File: src/rtl/alu_issue_pkg.sv
// Shared types and defaults for the ALU issue slice.
// Latency: n/a (types only).
// Backpressure: n/a (types only).
package alu_issue_pkg;

    localparam int DEPTH_DEF   = 4;
    localparam int ALU_LAT_DEF = 2;
    localparam int TAG_W       = 4;

    typedef enum logic [1:0] {
        OPC_ARITH   = 2'b00,
        OPC_SHIFT   = 2'b01,
        OPC_NOP     = 2'b10,
        OPC_ILLEGAL = 2'b11
    } opclass_e;

    typedef struct packed {
        opclass_e         cls;
        logic [2:0]       op;
        logic [2:0]       opsel;
        logic [4:0]       shamt;
        logic [31:0]      src1;
        logic [31:0]      src2;
        logic [TAG_W-1:0] tag;
    } pkt_t;

endpackage

File: src/rtl/alu_issue_fifo.sv
// In-order packet buffer with DEPTH entries and wrap-bit pointers.
// Latency: a pushed entry is visible at the head one cycle after the push edge.
// Backpressure: full_o comes from registered pointers, so a pop never frees a slot in the same cycle.
module alu_issue_fifo
    import alu_issue_pkg::*;
#(
    parameter int DEPTH = DEPTH_DEF
) (
    input  logic clock,
    input  logic reset,
    input  logic push_i,
    input  pkt_t push_dat_i,
    input  logic pop_i,
    output pkt_t head_dat_o,
    output logic full_o,
    output logic empty_o
);

    localparam int AW = $clog2(DEPTH);

    logic [AW:0] wr_ptr_q, wr_ptr_d;
    logic [AW:0] rd_ptr_q, rd_ptr_d;
    pkt_t        mem_q [DEPTH];
    logic        do_push;
    logic        do_pop;

    assign full_o  = (wr_ptr_q[AW] != rd_ptr_q[AW]) && (wr_ptr_q[AW-1:0] == rd_ptr_q[AW-1:0]);
    assign empty_o = (wr_ptr_q == rd_ptr_q);
    assign do_push = push_i && !full_o;
    assign do_pop  = pop_i && !empty_o;
    assign head_dat_o = mem_q[rd_ptr_q[AW-1:0]];

    // Advance pointers on accepted push/pop; the extra MSB tells full from empty.
    always_comb begin
        wr_ptr_d = wr_ptr_q;
        rd_ptr_d = rd_ptr_q;
        if (do_push) wr_ptr_d = wr_ptr_q + (AW+1)'(1);
        if (do_pop)  rd_ptr_d = rd_ptr_q + (AW+1)'(1);
    end

    // Pointer registers; reset empties the buffer.
    always_ff @(posedge clock) begin
        if (!reset) begin
            wr_ptr_q <= '0;
            rd_ptr_q <= '0;
        end else begin
            wr_ptr_q <= wr_ptr_d;
            rd_ptr_q <= rd_ptr_d;
        end
    end

    // Entry storage; contents are don't-care until the write pointer covers them.
    always_ff @(posedge clock) begin
        if (do_push) mem_q[wr_ptr_q[AW-1:0]] <= push_dat_i;
    end

endmodule

File: src/rtl/alu_issue.sv
// Decodes incoming packets, buffers them in order and issues one per cycle to the ALU; optional illegal counter under ALU_ISSUE_ILLEGAL_CNT_EN.
// Latency: accept at edge k -> issue outputs after edge k+1; res_valid/res_tag ALU_LAT edges after issue.
// Backpressure: in_ready drops when the buffer is full; stall holds the head and issues bubbles.
module alu_issue
    import alu_issue_pkg::*;
#(
    parameter int DEPTH   = DEPTH_DEF,
    parameter int ALU_LAT = ALU_LAT_DEF
) (
    input  logic             clock,
    input  logic             reset,
    input  logic             in_valid,
    output logic             in_ready,
    input  logic [1:0]       in_class,
    input  logic [2:0]       in_op,
    input  logic [2:0]       in_opsel,
    input  logic [4:0]       in_shamt,
    input  logic [31:0]      in_src1,
    input  logic [31:0]      in_src2,
    input  logic [TAG_W-1:0] in_tag,
    input  logic             stall,
    output logic             enable_arith,
    output logic             enable_shift,
    output logic [2:0]       operation,
    output logic [2:0]       opselect,
    output logic [4:0]       shift_number,
    output logic [31:0]      aluin1,
    output logic [31:0]      aluin2,
    output logic             res_valid,
    output logic [TAG_W-1:0] res_tag
`ifdef ALU_ISSUE_ILLEGAL_CNT_EN
    ,
    output logic [7:0]       illegal_cnt
`endif
);

    pkt_t in_pkt;
    pkt_t head_pkt;
    logic fifo_full;
    logic fifo_empty;
    logic accept;
    logic is_illegal;
    logic push;
    logic pop;

    assign in_pkt.cls   = opclass_e'(in_class);
    assign in_pkt.op    = in_op;
    assign in_pkt.opsel = in_opsel;
    assign in_pkt.shamt = in_shamt;
    assign in_pkt.src1  = in_src1;
    assign in_pkt.src2  = in_src2;
    assign in_pkt.tag   = in_tag;

    // Ready is forced high while reset is held so upstream sees a clean empty buffer.
    assign in_ready   = !fifo_full || !reset;
    assign accept     = in_valid && in_ready && reset;
    assign is_illegal = (in_pkt.cls == OPC_ILLEGAL);
    assign push       = accept && !is_illegal;
    assign pop        = !stall && !fifo_empty;

    alu_issue_fifo #(.DEPTH(DEPTH)) u_fifo (
        .clock      (clock),
        .reset      (reset),
        .push_i     (push),
        .push_dat_i (in_pkt),
        .pop_i      (pop),
        .head_dat_o (head_pkt),
        .full_o     (fifo_full),
        .empty_o    (fifo_empty)
    );

    logic             en_arith_q, en_arith_d;
    logic             en_shift_q, en_shift_d;
    logic [2:0]       op_q, op_d;
    logic [2:0]       opsel_q, opsel_d;
    logic [4:0]       shamt_q, shamt_d;
    logic [31:0]      src1_q, src1_d;
    logic [31:0]      src2_q, src2_d;
    logic [TAG_W-1:0] iss_tag_q, iss_tag_d;

    // Issue stage: a pop loads the head; otherwise a bubble with operands held.
    always_comb begin
        en_arith_d = 1'b0;
        en_shift_d = 1'b0;
        op_d       = op_q;
        opsel_d    = opsel_q;
        shamt_d    = shamt_q;
        src1_d     = src1_q;
        src2_d     = src2_q;
        iss_tag_d  = iss_tag_q;
        if (pop) begin
            en_arith_d = (head_pkt.cls == OPC_ARITH);
            en_shift_d = (head_pkt.cls == OPC_SHIFT);
            op_d       = head_pkt.op;
            opsel_d    = head_pkt.opsel;
            shamt_d    = head_pkt.shamt;
            src1_d     = head_pkt.src1;
            src2_d     = head_pkt.src2;
            iss_tag_d  = head_pkt.tag;
        end
    end

    // Issue registers driving the ALU control and operand outputs.
    always_ff @(posedge clock) begin
        if (!reset) begin
            en_arith_q <= 1'b0;
            en_shift_q <= 1'b0;
            op_q       <= '0;
            opsel_q    <= '0;
            shamt_q    <= '0;
            src1_q     <= '0;
            src2_q     <= '0;
            iss_tag_q  <= '0;
        end else begin
            en_arith_q <= en_arith_d;
            en_shift_q <= en_shift_d;
            op_q       <= op_d;
            opsel_q    <= opsel_d;
            shamt_q    <= shamt_d;
            src1_q     <= src1_d;
            src2_q     <= src2_d;
            iss_tag_q  <= iss_tag_d;
        end
    end

    assign enable_arith = en_arith_q;
    assign enable_shift = en_shift_q;
    assign operation    = op_q;
    assign opselect     = opsel_q;
    assign shift_number = shamt_q;
    assign aluin1       = src1_q;
    assign aluin2       = src2_q;

    logic [ALU_LAT-1:0] res_vld_q, res_vld_d;
    logic [TAG_W-1:0]   res_tag_q [ALU_LAT];
    logic [TAG_W-1:0]   res_tag_d [ALU_LAT];

    // Result pipeline shadows the ALU: a real (arith/shift) issue emerges ALU_LAT cycles later.
    always_comb begin
        res_vld_d[0] = en_arith_q || en_shift_q;
        res_tag_d[0] = iss_tag_q;
        for (int i = 1; i < ALU_LAT; i++) begin
            res_vld_d[i] = res_vld_q[i-1];
            res_tag_d[i] = res_tag_q[i-1];
        end
    end

    // Result pipeline registers; reset drops everything in flight.
    always_ff @(posedge clock) begin
        if (!reset) begin
            res_vld_q <= '0;
            for (int i = 0; i < ALU_LAT; i++) res_tag_q[i] <= '0;
        end else begin
            res_vld_q <= res_vld_d;
            for (int i = 0; i < ALU_LAT; i++) res_tag_q[i] <= res_tag_d[i];
        end
    end

    assign res_valid = res_vld_q[ALU_LAT-1];
    assign res_tag   = res_tag_q[ALU_LAT-1];

`ifdef ALU_ISSUE_ILLEGAL_CNT_EN
    logic [7:0] ill_cnt_q, ill_cnt_d;

    // Count dropped illegal packets, saturating at all-ones.
    always_comb begin
        ill_cnt_d = ill_cnt_q;
        if (accept && is_illegal && (ill_cnt_q != 8'hFF)) ill_cnt_d = ill_cnt_q + 8'd1;
    end

    // Illegal counter register.
    always_ff @(posedge clock) begin
        if (!reset) ill_cnt_q <= '0;
        else        ill_cnt_q <= ill_cnt_d;
    end

    assign illegal_cnt = ill_cnt_q;
`endif

endmodule

File: config.mk
export PLATFORM = ihp-sg13g2
export DESIGN_NAME = alu_issue
export DESIGN_NICKNAME = d
export VERILOG_FILES = /design/src/rtl/alu_issue_pkg.sv /design/src/rtl/alu_issue_fifo.sv /design/src/rtl/alu_issue.sv
export SDC_FILE = /design/constraint.sdc
export NUM_CORES = 1
export LEC_CHECK = 0
export ABC_CLOCK_PERIOD_IN_PS = 2720
export BUFFER_PORTS_ARGS = -buffer_cell sg13g2_buf_2
export CAP_MARGIN = 10
export CORE_ASPECT_RATIO = 0.6
export CORE_MARGIN = 17
export CORE_UTILIZATION = 55
export DETAILED_ROUTE_END_ITERATION = 12
export PLACE_DENSITY_LB_ADDON = 0.12
export SLEW_MARGIN = 5
export SYNTH_ARGS = -nofsm -noshare
export SYNTH_HDL_FRONTEND = slang
export SYNTH_SLANG_ARGS = --single-unit
File: constraint.sdc
create_clock -name clock -period 2.72 [get_ports clock]
set_input_delay 0.544 -clock clock [delete_from_list [all_inputs] [get_ports clock]]
set_output_delay 0.544 -clock clock [all_outputs]
set_load 0.05 [all_outputs]
# [Yosys cells after proc, flatten, opt, wreduce, memory -nomap -nowiden]
# Memories as Yosys holds them, arrays and structs flattened. A register that Yosys moved wholly into a read port is not among the register bits.
# Index checks and enable logic that the tools add are counted.
[word_totals] regBits=89 latch_bits=0 mem_bits_rw=332 romBits=0 input_bits=85 out_inout_bits=83 elab_cells=46 n_memories=2
[op_classes] addsub=2 multipliers=0 n_div=0 magnitude_cmp=0 n_eq_ne=5 shift=0 n_mux=8 bitwise=2 n_reduce_logical=16
[memory_table] memory="u_fifo.mem_q" words=4 word_bits=81 read_ports=1 rd_ports_with_merged_regs=1 write_ports=1 line_no="alu_issue_fifo.sv:23" source="pkt_t mem_q [DEPTH];"
[memory_table] memory="res_tag_q" words=2 word_bits=4 read_ports=2 rd_ports_with_merged_regs=0 write_ports=2 line_no="alu_issue.sv:135" source="logic [TAG_W-1:0] res_tag_q [ALU_LAT];"
[op_table] operator="two-way mux 4 bit" count=2
[op_table] operator="logical AND 1 bit" count=7
[op_table] operator="adder 3 x 1 -> 3 bit (second input constant)" count=2
[op_table] operator="logical NOT 1 bit" count=5
[op_table] operator="two-way mux 1 bit" count=4
[op_table] operator="two-way mux 2 bit" count=2
[op_table] operator="== test 3 bit" count=1
[op_table] operator="== test 2 x 1 -> 1 bit (second input constant)" count=1
[op_table] operator="== test 2 bit" count=1
[op_table] operator="== test 2 bit (second input constant)" count=1
[op_table] operator="logical NOT 2 bit" count=1
[op_table] operator="logical OR 1 bit" count=2
[op_table] operator="OR 1 bit" count=2
[op_table] operator="AND reduction 2 bit" count=1
[op_table] operator="inequality test 1 bit" count=1

# [Logic depth before layout (Yosys ltp)]
# Gate-level depths: netlist of run 1.
[depth] ltp_word=10 depth_mapped=9 mapped_depth_nobuf=4

# [Hierarchy]
# A second synthesis of run 1 with hierarchy kept.
[unflattened] cells_unflattened=1200 area_unflattened_um2=35023.4
[modules_own_cells] module="alu_issue_fifo" instances=1 cells_each=828 area_each_um2=27045.4 seq_area_each_um2=16264.3
[modules_own_cells] module="alu_issue" instances=1 cells_each=372 area_each_um2=7977.9 seq_area_each_um2=4458.0

# [Least setup slack after synthesis of run 1]
# OpenSTA, ideal clock, no wires.
[synth_timing] kind="input to register" start="input port reset" end="memory u_fifo.mem_q[0][0] (netlist name)" setup_ps=122 arrival_ps=1293 required_time_ps=2598 slack_ps=1305 stages=7 path_buffers=3 path_cell_list="buf_8 -> nand2_1 -> a21oi_2 -> and4_1 -> buf_8 -> buf_8 -> mux2_1"
[synth_via] elab_chain_cells=8
[synth_rtl] item="start, declared" line_no="alu_issue.sv:11" source="input logic reset,"
[synth_rtl] item="logical NOT 1 bit"
[synth_rtl] item="logical OR 1 bit" line_no="alu_issue.sv:55" source="assign in_ready = !fifo_full || !reset;"
[synth_rtl] item="logical AND 1 bit" line_no="alu_issue.sv:56" source="assign accept = in_valid && in_ready && reset;"
[synth_rtl] item="logical AND 1 bit (*)" line_no="alu_issue.sv:56"
[synth_rtl] item="logical AND 1 bit (*)" line_no="alu_issue.sv:58" source="assign push = accept && !is_illegal;"
[synth_rtl] item="logical AND 1 bit (*)" line_no="alu_issue_fifo.sv:29" source="assign do_push = push_i && !full_o;"
[synth_rtl] item="two-way mux 1 bit (*)" line_no="alu_issue_fifo.sv:54" source="if (do_push) mem_q[wr_ptr_q[AW-1:0]] <= push_dat_i;"
[synth_rtl] item="two-way mux 1 bit (implied by the code) (*)" line_no="alu_issue_fifo.sv:54"
[synth_rtl] item="end, declared" line_no="alu_issue_fifo.sv:23"
# Mark *: on every way between the ends. The rest lies on a longest branch, timed or not.

# [Worst setup path after layout of run 1]
[layout_timing] start="register u_fifo.wr_ptr_q[0]" end="memory u_fifo.mem_q[1][4] (netlist name)"
[layout_via] elab_chain_cells=10
[layout_rtl] item="start, declared" line_no="alu_issue_fifo.sv:21" source="logic [AW:0] wr_ptr_q, wr_ptr_d;"
[layout_rtl] item="start signal, assigned" line_no="alu_issue_fifo.sv:47" source="wr_ptr_q <= wr_ptr_d;"
[layout_rtl] item="== test 2 bit" line_no="alu_issue_fifo.sv:27" source="assign full_o = (wr_ptr_q[AW] != rd_ptr_q[AW]) && (wr_ptr_q[AW-1:0] == rd_ptr_q[AW-1:0]);"
[layout_rtl] item="logical AND 1 bit" line_no="alu_issue_fifo.sv:27"
[layout_rtl] item="logical NOT 1 bit" line_no="alu_issue_fifo.sv:29, alu_issue.sv:55"
[layout_rtl] item="logical OR 1 bit" line_no="alu_issue.sv:55"
[layout_rtl] item="logical AND 1 bit (2 in series)" line_no="alu_issue.sv:56"
[layout_rtl] item="logical AND 1 bit" line_no="alu_issue.sv:58"
[layout_rtl] item="logical AND 1 bit" line_no="alu_issue_fifo.sv:29"
[layout_rtl] item="two-way mux 1 bit" line_no="alu_issue_fifo.sv:54"
[layout_rtl] item="two-way mux 1 bit (implied by the code)" line_no="alu_issue_fifo.sv:54"
# Parallel ways exist; a longest one is shown, timed or not.

==> summary.md, run 1 <==
| Metric | Value |
|---|---|
| Resize count post-CTS | `0` |
| Final hold vios | `0` |
| Clock latency on the worst-skew pair | `0.29 ns` |
| CP required | `2.88 ns` |
| CP Cell Sequence | `xnor2_1 -> nand4_1 -> nand4_1 -> buf_1 -> buf_1 -> mux2_2` |
| Row cnt | `50` |
| FF-to-FF path depth | `6` |
| Metal4 GRT Util | `0.000314` |
| P_sw | `0.00433 W` |
| Yosys reg bits | `about 420` |
| Tapcells | `0` |
| DR pass1 iterations | `4` |
| Core area | `61100 sq um` |
| CP max FO | `8` |
| Setup-failing EPs final | `0` |
| Worst path max stage delay | `around 0.38 ns` |
| Switching Fraction | `0.211` |
| Peak supply drop | `12200 uV` |
| Synth Flop Type | `dfrbpq_1` |
| Busiest grt layer | `Metal2` |
| Routed via count | `11400` |
| Antenna Cells | `0` |
| Status | `finished, final reports clean` |
| First-pass GRT wire length | `91.9 mm` |
| Buffers on Ports | `about 170` |
| Worst-margin pin slew | `0.417 ns` |
| CTS buffer count | `62` |
| Clock share of power | `0.257` |
| Fin crit share | `0.697` |
| Register area share after synthesis | `0.598` |
| Die width | `about 360 um` |
| Yosys cell types | `27` |
| Clock sinks | `~420` |
| Hold Path End | `res_tag_q[0][4]$_SDFF_PN0_` |
| Die Span Y | `228 um` |
| Largest net degree at the start of global routing | `9` |
| DR WL/cell | `29.9 um` |
| H-tree depth | `3` |
| Reg2reg end | `u_fifo.mem_q[1][4]$_DFFE_PP_` |
| DP Wirelength | `46.0 mm` |
| Layout area overhead | `20.6%` |
| Mapped cell area | `34700 sq um` |
| F_max | `between 500 and 600 MHz` |
| Sequential share of power | `0.545` |
| Arrival time worst endpoint | `a little over 2 ns` |
| Share of layout cells above drive strength 1 | `0.163` |
| Die area | `81800 sq um` |
| Total leakage power | `1510 nW` |
| DRC errors left | `0` |
| Syn Inst Count | `around 1300` |
| Combinational share of power | `0.198` |
| Fillers | `2666` |
| Total grt overflow | `0` |
| Max-cap violations | `0` |
| Post-Route Skew | `roughly 0.0070 ns` |
| Hold Path Origin | `res_tag_q[0][0]$_SDFF_PN0_` |
| Pwr dens | `a little under 500 nW/um^2` |
| Avg Cell Area, Syn | `roughly 27 sq um` |
| Hold Crit Class | `reg2reg` |
| Internal | `0.0162 W` |
| Hold Crit Depth | `1` |
| Top Ports | `168` |
| Minimum clock period | `roughly 1.9 ns` |
| Setup TNS | `0 ns` |
| Total Routing Usage GR | `0.0958` |
| ANT nets after route | `0` |
| Nets | `2093` |
| # Post-CTS Setup Buffers | `0` |
| Final WL | `roughly 60 mm` |
| Clk slew on worst S/H paths | `~0.020 ns` |
| RSZ-0062 raised after global routing | `false` |
| GR Util Metal3 | `0.172` |
| Crit start category | `flip-flop` |
| Starting Density | `0.567` |
| Final Util | `0.684` |
| Initial antenna violation count | `0` |
| Root buf cell | `buf_16` |
| Max-slew violations | `0` |
| FF-to-FF Start | `u_fifo.wr_ptr_q[0]$_SDFFE_PN0P_` |
| Hold Buf Count CTS | `0` |
| FF-to-FF setup slack | `approximately 0.82 ns` |
| GPL Wtd Cong | `roughly 0.49` |
| Max Root-Sink Buffers | `3` |
| Setup Crit Path Kind | `reg2reg` |
| Relative slew margins | `0.834` |
| Crit path max-delay cell type | `nand4_1` |
| Pins over their fanout limit | `0` |
| Number of global-route vias before repair | `12700` |
| Setup crit end kind | `flip-flop` |
| Metal2 Use GR | `0.214` |
| TritonCTS clock tree | `built` |
| Iter 0 DRT Violations | `428` |
| Routed vias/inst | `about 5.7` |
| CP startpoint | `u_fifo.wr_ptr_q[0]$_SDFFE_PN0P_` |
| Synth Warn # | `1` |
==> worst max-delay path by stage <==
stage	slack, ns	to	depth (start not counted)
after global routing	0.69	aluin1[20]$_SDFFE_PN0P_	8
after detailed placement	0.62	u_fifo.mem_q[3][15]$_DFFE_PP_	6
final	0.82	u_fifo.mem_q[1][4]$_DFFE_PP_	6
after floorplan	1.31	u_fifo.mem_q[0][0]$_DFFE_PP_	7
after global placement	0.72	u_fifo.mem_q[0][19]$_DFFE_PP_	7
after CTS	0.83	aluin1[20]$_SDFFE_PN0P_	8
==> power by group through the flow <==
stage	Sequential [W]	Clock (W)	Combinational, W
after CTS	0.0112	0.00531	0.00410
after detailed placement	0.0112	0	0.00407
after global routing	0.0113	0.00553	0.00437
after global placement	0.0112	0	0.00403
after floorplan	0.0115	0	0.00281
final	0.0112	0.00527	0.00406
==> metrics by stage <==
step	hold WS, ns	cell area [sq um]	worst slack, ns	instances	total power (W)
detailed placement	0.256	38800	0.622	1944	0.0153
global placement	0.256	38800	0.720	1944	0.0152
CTS	0.257	41800	0.832	2010	0.0206
global route	0.269	41800	0.686	2010	0.0212
finish	0.257	41800	0.824	2010	0.0205
floorplan	0.249	37700	1.31	1723	0.0143
==> layer usage <==
metal / routed length (um) / part of all wire
Metal5: 0 / 0
Metal4: 463 / 0.0077
Metal3: 29300 / 0.49
Metal2: 30400 / 0.51
==> sequential cells by signal, summed over array words and instances, names as in the netlist, named ones only <==
signal / flops
opselect: 3
res_vld_q: 2
enable_shift: 1
enable_arith: 1
aluin2: 32
iss_tag_q: 4
u_fifo.mem_q: 324
operation: 3
aluin1: 32
u_fifo.wr_ptr_q: 3
u_fifo.rd_ptr_q: 3
shift_number: 5
res_tag_q: 8
==> cell usage in the layout (no fill, tap or decap) <==
cell | synthesis | routed
a21oi_2 | 1 | 1
a22oi_1 | 4 | 4
and2_1 | 84 | 84
and3_1 | 2 | 2
and4_1 | 1 | 1
buf_1 | 41 | 149
buf_16 | 0 | 65
buf_2 | 14 | 176
dfrbpq_1 | 423 | 423
inv_1 | 13 | 14
mux2_1 | 245 | 245
mux2_2 | 85 | 85
mux4_1 | 81 | 81
nand2_1 | 84 | 84
nand2b_1 | 1 | 1
nand3_1 | 2 | 2
nand3b_1 | 2 | 2
nand4_1 | 4 | 4
nor2_2 | 1 | 1
nor2b_1 | 3 | 3
nor3_1 | 3 | 3
o21ai_1 | 152 | 152
or2_1 | 1 | 1
tiehi | 1 | 423
xnor2_1 | 3 | 3
xor2_1 | 1 | 1
==> critical path: cells and delay by family, from the launching register on <==
kind / cells / cell delay (ns)
DFF: 1 / 0.24
muxes: 1 / 0.23
and+or+nand+nor: 2 / 0.59
buffers and inverters: 2 / 0.57
xor gates and xnor gates: 1 / 0.13
==> cell usage after synthesis (3+ instances only) <==
master    instances  area share
and2_1           84       0.022
dfrbpq_1        423        0.60
nor2b_1           3     0.00079
o21ai_1         152       0.040
mux2_1          245        0.13
nand2_1          84       0.018
mux4_1           81       0.089
xnor2_1           3      0.0013
nor3_1            3     0.00079
buf_2            14      0.0037
nand4_1           4      0.0013
buf_4             3      0.0013
buf_8            46       0.031
buf_1            41      0.0086
inv_1            13      0.0020
mux2_2           85       0.049
a22oi_1           4      0.0013
==> cells by family after synthesis <==
logic type,after synthesis,synth area share
other cells,1,0.000209
xor+xnor,4,0.00168
compound gates,157,0.0415
simple gates,188,0.0456
buf+inv,117,0.0469
mux,411,0.266
flops,423,0.598
==> cell type report <==
| cell class | count | area, sq um | share of cell area |
|---|---|---|---|
| clock inverter | 1 | 5.44 | 0.000130 |
| timing repair buffer | 325 | 2680 | 0.0641 |
| multi-input combinational | 760 | 12300 | 0.294 |
| tie | 423 | 3070 | 0.0734 |
| inverter | 13 | 70.8 | 0.00169 |
| clock buffer | 65 | 2950 | 0.0705 |
| sequential | 423 | 20700 | 0.496 |
(Power assumes the default switching activity.)
==> run 2: changes to the inputs <==
--- a/config.mk
+++ b/config.mk
@@ -5,7 +5,7 @@
 export SDC_FILE = /design/constraint.sdc
 export NUM_CORES = 1
 export LEC_CHECK = 0
-export ABC_CLOCK_PERIOD_IN_PS = 2720
+export ABC_CLOCK_PERIOD_IN_PS = 1900
 export BUFFER_PORTS_ARGS = -buffer_cell sg13g2_buf_2
 export CAP_MARGIN = 10
 export CORE_ASPECT_RATIO = 0.6
==> constraint.sdc (replaced) <==
create_clock -name clock -period 1.9 [get_ports clock]
set_input_delay 0.38 -clock clock [delete_from_list [all_inputs] [get_ports clock]]
set_output_delay 0.38 -clock clock [all_outputs]
set_load 0.05 [all_outputs]
==> run 2 against run 1 <==
Net effect:
- flip-flop and latch count did not move
- final cell count rose by 0.40%
- total power rose by 44%
- sequential share of layout area fell by 0.27 points
- highest routed layer is now Metal5
- worst hold slack improved by 0.0025 ns
- count of clock-buffer cells in the layout did not move
- cell area rose by 0.54%
==> summary.md, run 2 (synthesis results as in run 1) <==
| Metric | Value |
|---|---|
| Relative slew margins | `0.860 (+0.0261)` |
| Die area | `81800 sq um (unchanged)` |
| Core area | `61100 sq um (unchanged)` |
| Total leakage power | `1510 nW (-0.50%)` |
| Number of global-route vias before repair | `12700 (+0.063%)` |
| Placed Instances | `1952 (+0.41%)` |
| Clock sinks | `423 (unchanged)` |
| Starting Density | `0.567 (unchanged)` |
| F_max | `573 MHz (+8.6%)` |
| CP required | `2.06 ns (-0.82 ns)` |
| Final hold vios | `0 (unchanged)` |
| Peak supply drop | `14200 uV (+17%)` |
| First-pass GRT wire length | `91.8 mm (-0.13%)` |
| DP Wirelength | `46.6 mm (+1.2%)` |
| Routed vias/inst | `5.62 (-1.4%)` |
| TritonCTS clock tree | `built` |
| Setup-failing EPs final | `0 (unchanged)` |
| Tapcells | `0 (unchanged)` |
| Commonest non-fill, non-tap cells in the layout | `dfrbpq_1 (423), tiehi (423), mux2_1 (245)` |
| Pwr dens | `700 nW/um^2 (+43%)` |
| Total grt overflow | `0 (unchanged)` |
| Iter 0 DRT Violations | `403 (-5.8%)` |
| Combinational share of power | `0.200 (+0.002)` |
| GPL Wtd Cong | `0.488 (-0.37%)` |
| Largest net degree at the start of global routing | `9 (unchanged)` |
| Minimum clock period | `1.75 ns (-0.151 ns)` |
| Clock latency on the worst-skew pair | `0.28 ns (about the same)` |
| Setup TNS | `0 ns (unchanged)` |
| Finished Layout Cells | `2018 (+0.40%)` |
| H-tree depth | `3 (unchanged)` |
| DR pass1 iterations | `4 (unchanged)` |
| Final Worst Setup Slack | `0.155 ns (-0.669 ns)` |
| Setup crit end kind | `flip-flop` |
| Max-slew violations | `0 (unchanged)` |
| Antenna Cells | `0 (unchanged)` |
| Die width | `358 um (unchanged)` |
| Status | `finished, final reports clean` |
| Largest register FFs | `324 (unchanged)` |
| # Post-CTS Setup Buffers | `0 (unchanged)` |
| DR WL/cell | `29.9 um (-0.28%)` |
| Clk slew on worst S/H paths | `0.02 ns (about the same)` |
| RSZ-0062 raised after global routing | `false` |
| P_sw | `0.00622 W (+44%)` |
| ANT nets after route | `0 (unchanged)` |
| Top Ports | `168 (unchanged)` |
| CP max FO | `8 (unchanged)` |
| Buffers on Ports | `167 (unchanged)` |
| Setup WS pre-CTS | `0.0900 ns (-0.532 ns)` |
| Max-cap violations | `0 (unchanged)` |
| Row cnt | `50 (unchanged)` |
| Hold Buf Count CTS | `0 (unchanged)` |
| Layout area overhead | `21.3%` |
| Die Span Y | `228 um (unchanged)` |
| Share of layout cells above drive strength 1 | `0.182 (+0.0187)` |
| Switching Fraction | `0.211 (about the same)` |
| Total Routing Usage GR | `0.0955 (-0.000267)` |
| Pins over their fanout limit | `0 (unchanged)` |
| CTS buffer count | `62 (unchanged)` |
| Fillers | `2630 (-1.4%)` |
| Internal | `0.0232 W (+44%)` |
| Sequential share of power | `0.544 (about the same)` |
| Root buf cell | `buf_16` |
| Clock share of power | `0.256 (about the same)` |
| Routed via count | `11300 (-1.0%)` |
| Worst-margin pin slew | `0.352 ns (-0.0653 ns)` |
| Arrival time worst endpoint | `1.90 ns (-0.16 ns)` |
| Crit start category | `flip-flop` |
| Initial antenna violation count | `0 (unchanged)` |
| Max Root-Sink Buffers | `3 (unchanged)` |
| Nets | `2101 (+0.38%)` |
| Resize count post-CTS | `0 (unchanged)` |
| DRC errors left | `0 (unchanged)` |
| Post-Route Skew | `0.00533 ns (-0.00164 ns)` |
| Final WL | `60.2 mm (+0.12%)` |
| Hold Crit Class | `reg2reg` |
| Setup Crit Path Kind | `reg2reg` |
| Fin crit share | `0.918 (+0.222)` |
-- run 2: changes by cell type in the layout (fill, tap and decap cells not counted), sizes merged --
cell  delta
buf      +8
-- run 2: routing by layer --
layer   vias to the layer above  wire length, um  GRT usage  share of wire
Metal5                        -               23          0        0.00038
Metal1                     6105                -          -              -
Metal2                     5157            31200      0.217           0.52
Metal3                       68            28700      0.169           0.48
Metal4                        2              247          0         0.0041
-- run 2: final timing paths --
path	startpoint	end	slack, ns	cells after the start
worst min register to register	res_tag_q[0][0]$_SDFF_PN0_	res_tag_q[0][4]$_SDFF_PN0_	0.26	1
worst min-delay path	res_tag_q[0][0]$_SDFF_PN0_	res_tag_q[0][4]$_SDFF_PN0_	0.26	1
worst max-delay path	u_fifo.rd_ptr_q[0]$_SDFFE_PN0P_	u_fifo.mem_q[3][26]$_DFFE_PP_	0.15	6
worst max register to register	u_fifo.rd_ptr_q[0]$_SDFFE_PN0P_	u_fifo.mem_q[3][26]$_DFFE_PP_	0.15	6
-- run 2: stage by stage --
step | util | hold slack, ns | total power (W) | cell area (sq um)
5_1_grt | 0.687 | 0.264 | 0.0304 | 42000
3_3_place_gp | 0.639 | 0.257 | 0.0219 | 39100
4_1_cts | 0.687 | 0.258 | 0.0296 | 42000
3_5_place_dp | 0.639 | 0.255 | 0.0220 | 39100
2_1_floorplan | - | 0.249 | 0.0204 | 37700
6_report | 0.687 | 0.259 | 0.0294 | 42000
-- run 2: power groups by stage --
stage                     Clock (W)  Combinational [W]  Sequential, W
after floorplan                   0            0.00402         0.0164
after global placement            0            0.00582         0.0161
after detailed placement          0            0.00590         0.0161
after CTS                   0.00761            0.00594         0.0160
after global routing        0.00790            0.00633         0.0162
final                       0.00754            0.00590         0.0160
-- run 2: critical path, cell delays in order, from the launching register on --
cell and delay, ns:
dfrbpq_1 0.26, xnor2_1 0.14, nand4_1 0.33, nand4_1 0.23, buf_4 0.18, buf_1 0.25, mux2_2 0.24
-- run 2: cell type report --
| class | count | area (sq um) | area share |
|---|---|---|---|
| Clock buffer | 65 | 2950 | 0.0702 |
| Clock inverter | 1 | 5.44 | 0.000130 |
| Inverter | 13 | 70.8 | 0.00168 |
| Multi-Input combinational cell | 760 | 12300 | 0.293 |
| Sequential cell | 423 | 20700 | 0.493 |
| Tie cell | 423 | 3070 | 0.0731 |
| Timing Repair Buffer | 333 | 2900 | 0.0691 |
==> run 3: changes to the inputs <==
--- a/config.mk
+++ b/config.mk
@@ -13,6 +13,7 @@
 export CORE_UTILIZATION = 55
 export DETAILED_ROUTE_END_ITERATION = 12
 export PLACE_DENSITY_LB_ADDON = 0.12
+export SETUP_SLACK_MARGIN = 0.5
 export SLEW_MARGIN = 5
 export SYNTH_ARGS = -nofsm -noshare
 export SYNTH_HDL_FRONTEND = slang
==> run 3 against run 2 <==
Net effect:
- non-clock buffer count grew 14
- clock power is essentially flat
- clock skew shrank 0.00053 ns
- final cell count grew 0.69%
- cell area grew 1.5%
==> summary.md, run 3 (synthesis results as in run 1) <==
| Metric | Value |
|---|---|
| CP Cell Sequence | `xnor2_1 -> and3_1 -> buf_4 -> buf_1 -> buf_1 -> o21ai_1 -> o21ai_1` |
| Max Root-Sink Buffers | `3 (unchanged)` |
| Pins over their fanout limit | `0 (unchanged)` |
| Die width | `358 um (unchanged)` |
| Peak supply drop | `14100 uV (-1.2%)` |
| Die Span Y | `228 um (unchanged)` |
| DR pass1 iterations | `4 (unchanged)` |
| Post-route cell area | `42700 sq um (+1.5%)` |
| GPL Wtd Cong | `0.488 (unchanged)` |
| Max-slew violations | `0 (unchanged)` |
| Commonest non-fill, non-tap cells in the layout | `tiehi (423), dfrbpq_1 (416), mux2_1 (245)` |
| Starting Density | `0.567 (unchanged)` |
| First-pass GRT wire length | `92.0 mm (+0.24%)` |
| Largest register FFs | `324 (unchanged)` |
| Total grt overflow | `0 (unchanged)` |
| Tapcells | `0 (unchanged)` |
| Relative slew margins | `0.879 (+0.0192)` |
| Placed Instances | `1952 (unchanged)` |
| Arrival time worst endpoint | `1.49 ns (-0.41 ns)` |
| Pwr dens | `692 nW/um^2 (-1.2%)` |
| Top Ports | `168 (unchanged)` |
| Total leakage power | `1480 nW (-1.5%)` |
| Clock sinks | `423 (unchanged)` |
| Worst path max stage delay | `0.23 ns (-0.10 ns)` |
| H-tree depth | `3 (unchanged)` |
| Setup-failing EPs final | `0 (unchanged)` |
| F_max | `739 MHz (+29%)` |
| Area after DPL | `39100 sq um (unchanged)` |
| Initial antenna violation count | `0 (unchanged)` |
| Setup Crit Path Kind | `reg2reg` |
| Worst-margin pin slew | `0.304 ns (-0.0483 ns)` |
| Buffers on Ports | `167 (unchanged)` |
| Final WL | `60.5 mm (+0.43%)` |
| DR WL/cell | `29.8 um (-0.26%)` |
| Max-cap violations | `0 (unchanged)` |
| Fin crit share | `0.712 (-0.206)` |
| Fillers | `2575 (-2.1%)` |
| Number of global-route vias before repair | `12700 (+0.38%)` |
| RSZ-0062 raised after global routing | `true` |
| CP max FO | `8 (unchanged)` |
| Antenna Cells | `0 (unchanged)` |
| Status | `finished, final reports clean` |
| Root buf cell | `buf_16` |
| Minimum clock period | `1.35 ns (-0.392 ns)` |
| Post-Route Skew | `0.00480 ns (-0.000532 ns)` |
| TritonCTS clock tree | `built` |
| FF-to-FF setup slack | `0.55 ns (+0.39 ns)` |
| Iter 0 DRT Violations | `425 (+5.5%)` |
| Hold Crit Class | `reg2reg` |
| Core area | `61100 sq um (unchanged)` |
| Total Routing Usage GR | `0.0957 (+0.000174)` |
| Hold Buf Count CTS | `0 (unchanged)` |
| Clk slew on worst S/H paths | `0.02 ns (about the same)` |
| ANT nets after route | `0 (unchanged)` |
| Crit start category | `flip-flop` |
| Share of layout cells above drive strength 1 | `0.207 (+0.0253)` |
| Row cnt | `50 (unchanged)` |
| Layout area overhead | `23.1%` |
| Finished Layout Cells | `2032 (+0.69%)` |
| Total power | `0.0295 W (+0.31%)` |
| DP Wirelength | `46.6 mm (unchanged)` |
| Final hold vios | `0 (unchanged)` |
| Setup TNS | `0 ns (unchanged)` |
| Setup crit end kind | `flip-flop` |
| Largest net degree at the start of global routing | `9 (unchanged)` |
| Most common cell after layout, fill and taps aside | `tiehi` |
| Clock latency on the worst-skew pair | `0.28 ns (about the same)` |
| Routed vias/inst | `5.57 (-0.79%)` |
| Crit path max-delay cell type | `and3_1` |
| CTS buffer count | `62 (unchanged)` |
| CP required | `2.04 ns (-0.02 ns)` |
| DRC errors left | `0 (unchanged)` |
| Routed via count | `11300 (-0.11%)` |
| Die area | `81800 sq um (unchanged)` |
| Nets | `2115 (+0.67%)` |
==> run 3: layer usage <==
metal | vias up | track usage | part of all wire | wire length [um]
Metal1 | 6129 | - | - | -
Metal2 | 5112 | 0.218 | 0.52 | 31300
Metal4 | 0 | 0 | 0.0086 | 523
Metal3 | 79 | 0.169 | 0.47 | 28700
Metal5 | - | 0 | 0 | 0
==> run 3: metrics by stage <==
stage | worst slack (ns) | util | hold slack, ns
4_1_cts | 0.493 | 0.691 | 0.258
3_3_place_gp | 0.193 | 0.639 | 0.257
6_report | 0.547 | 0.698 | 0.259
3_5_place_dp | 0.0900 | 0.639 | 0.255
2_1_floorplan | 0.649 | - | 0.249
5_1_grt | 0.444 | 0.698 | 0.263
==> run 3: power breakdown <==
group	total, W	internal [W]	switching (W)
combinational	0.00600	0.00315	0.00285
clock	0.00753	0.00497	0.00256
sequential	0.0160	0.0152	0.000827
==> run 3: what timing repair did <==
action / CTS / global route
endpoints found under the setup margin: 371 / 326
gates cloned: 0 / 0
resized for setup: 40 / 69
pin swaps: 5 / 4
setup buffers: 8 / 6
==> run 3: final cells by class <==
cell class / count / area, sq um / area share
clock buffer: 65 / 2950 / 0.0691
clock inverter: 1 / 5.44 / 0.000128
inverter: 13 / 70.8 / 0.00166
multi-input combinational: 760 / 12300 / 0.289
sequential: 423 / 20700 / 0.486
tie: 423 / 3070 / 0.0720
timing repair buffer: 347 / 3520 / 0.0825
==> run 3: worst max-delay path, delay by kind of cell (launching register included) <==
kind | cells | cell delay [ns]
AOI/OAI and AO/OA | 2 | 0.16
xor gates and xnor gates | 1 | 0.12
buffers and inverters | 3 | 0.49
DFF | 1 | 0.21
and+or+nand+nor | 1 | 0.23
==> run 3: path summary, 6_finish.rpt <==
kind,cells past startpoint,to,start
worst max-delay path,7,aluin2[24]$_SDFFE_PN0P_,u_fifo.rd_ptr_q[0]$_SDFFE_PN0P_
worst min-delay path,1,res_tag_q[0][4]$_SDFF_PN0_,res_tag_q[0][0]$_SDFF_PN0_
worst max register to register,7,aluin2[24]$_SDFFE_PN0P_,u_fifo.rd_ptr_q[0]$_SDFFE_PN0P_
worst min register to register,1,res_tag_q[0][4]$_SDFF_PN0_,res_tag_q[0][0]$_SDFF_PN0_
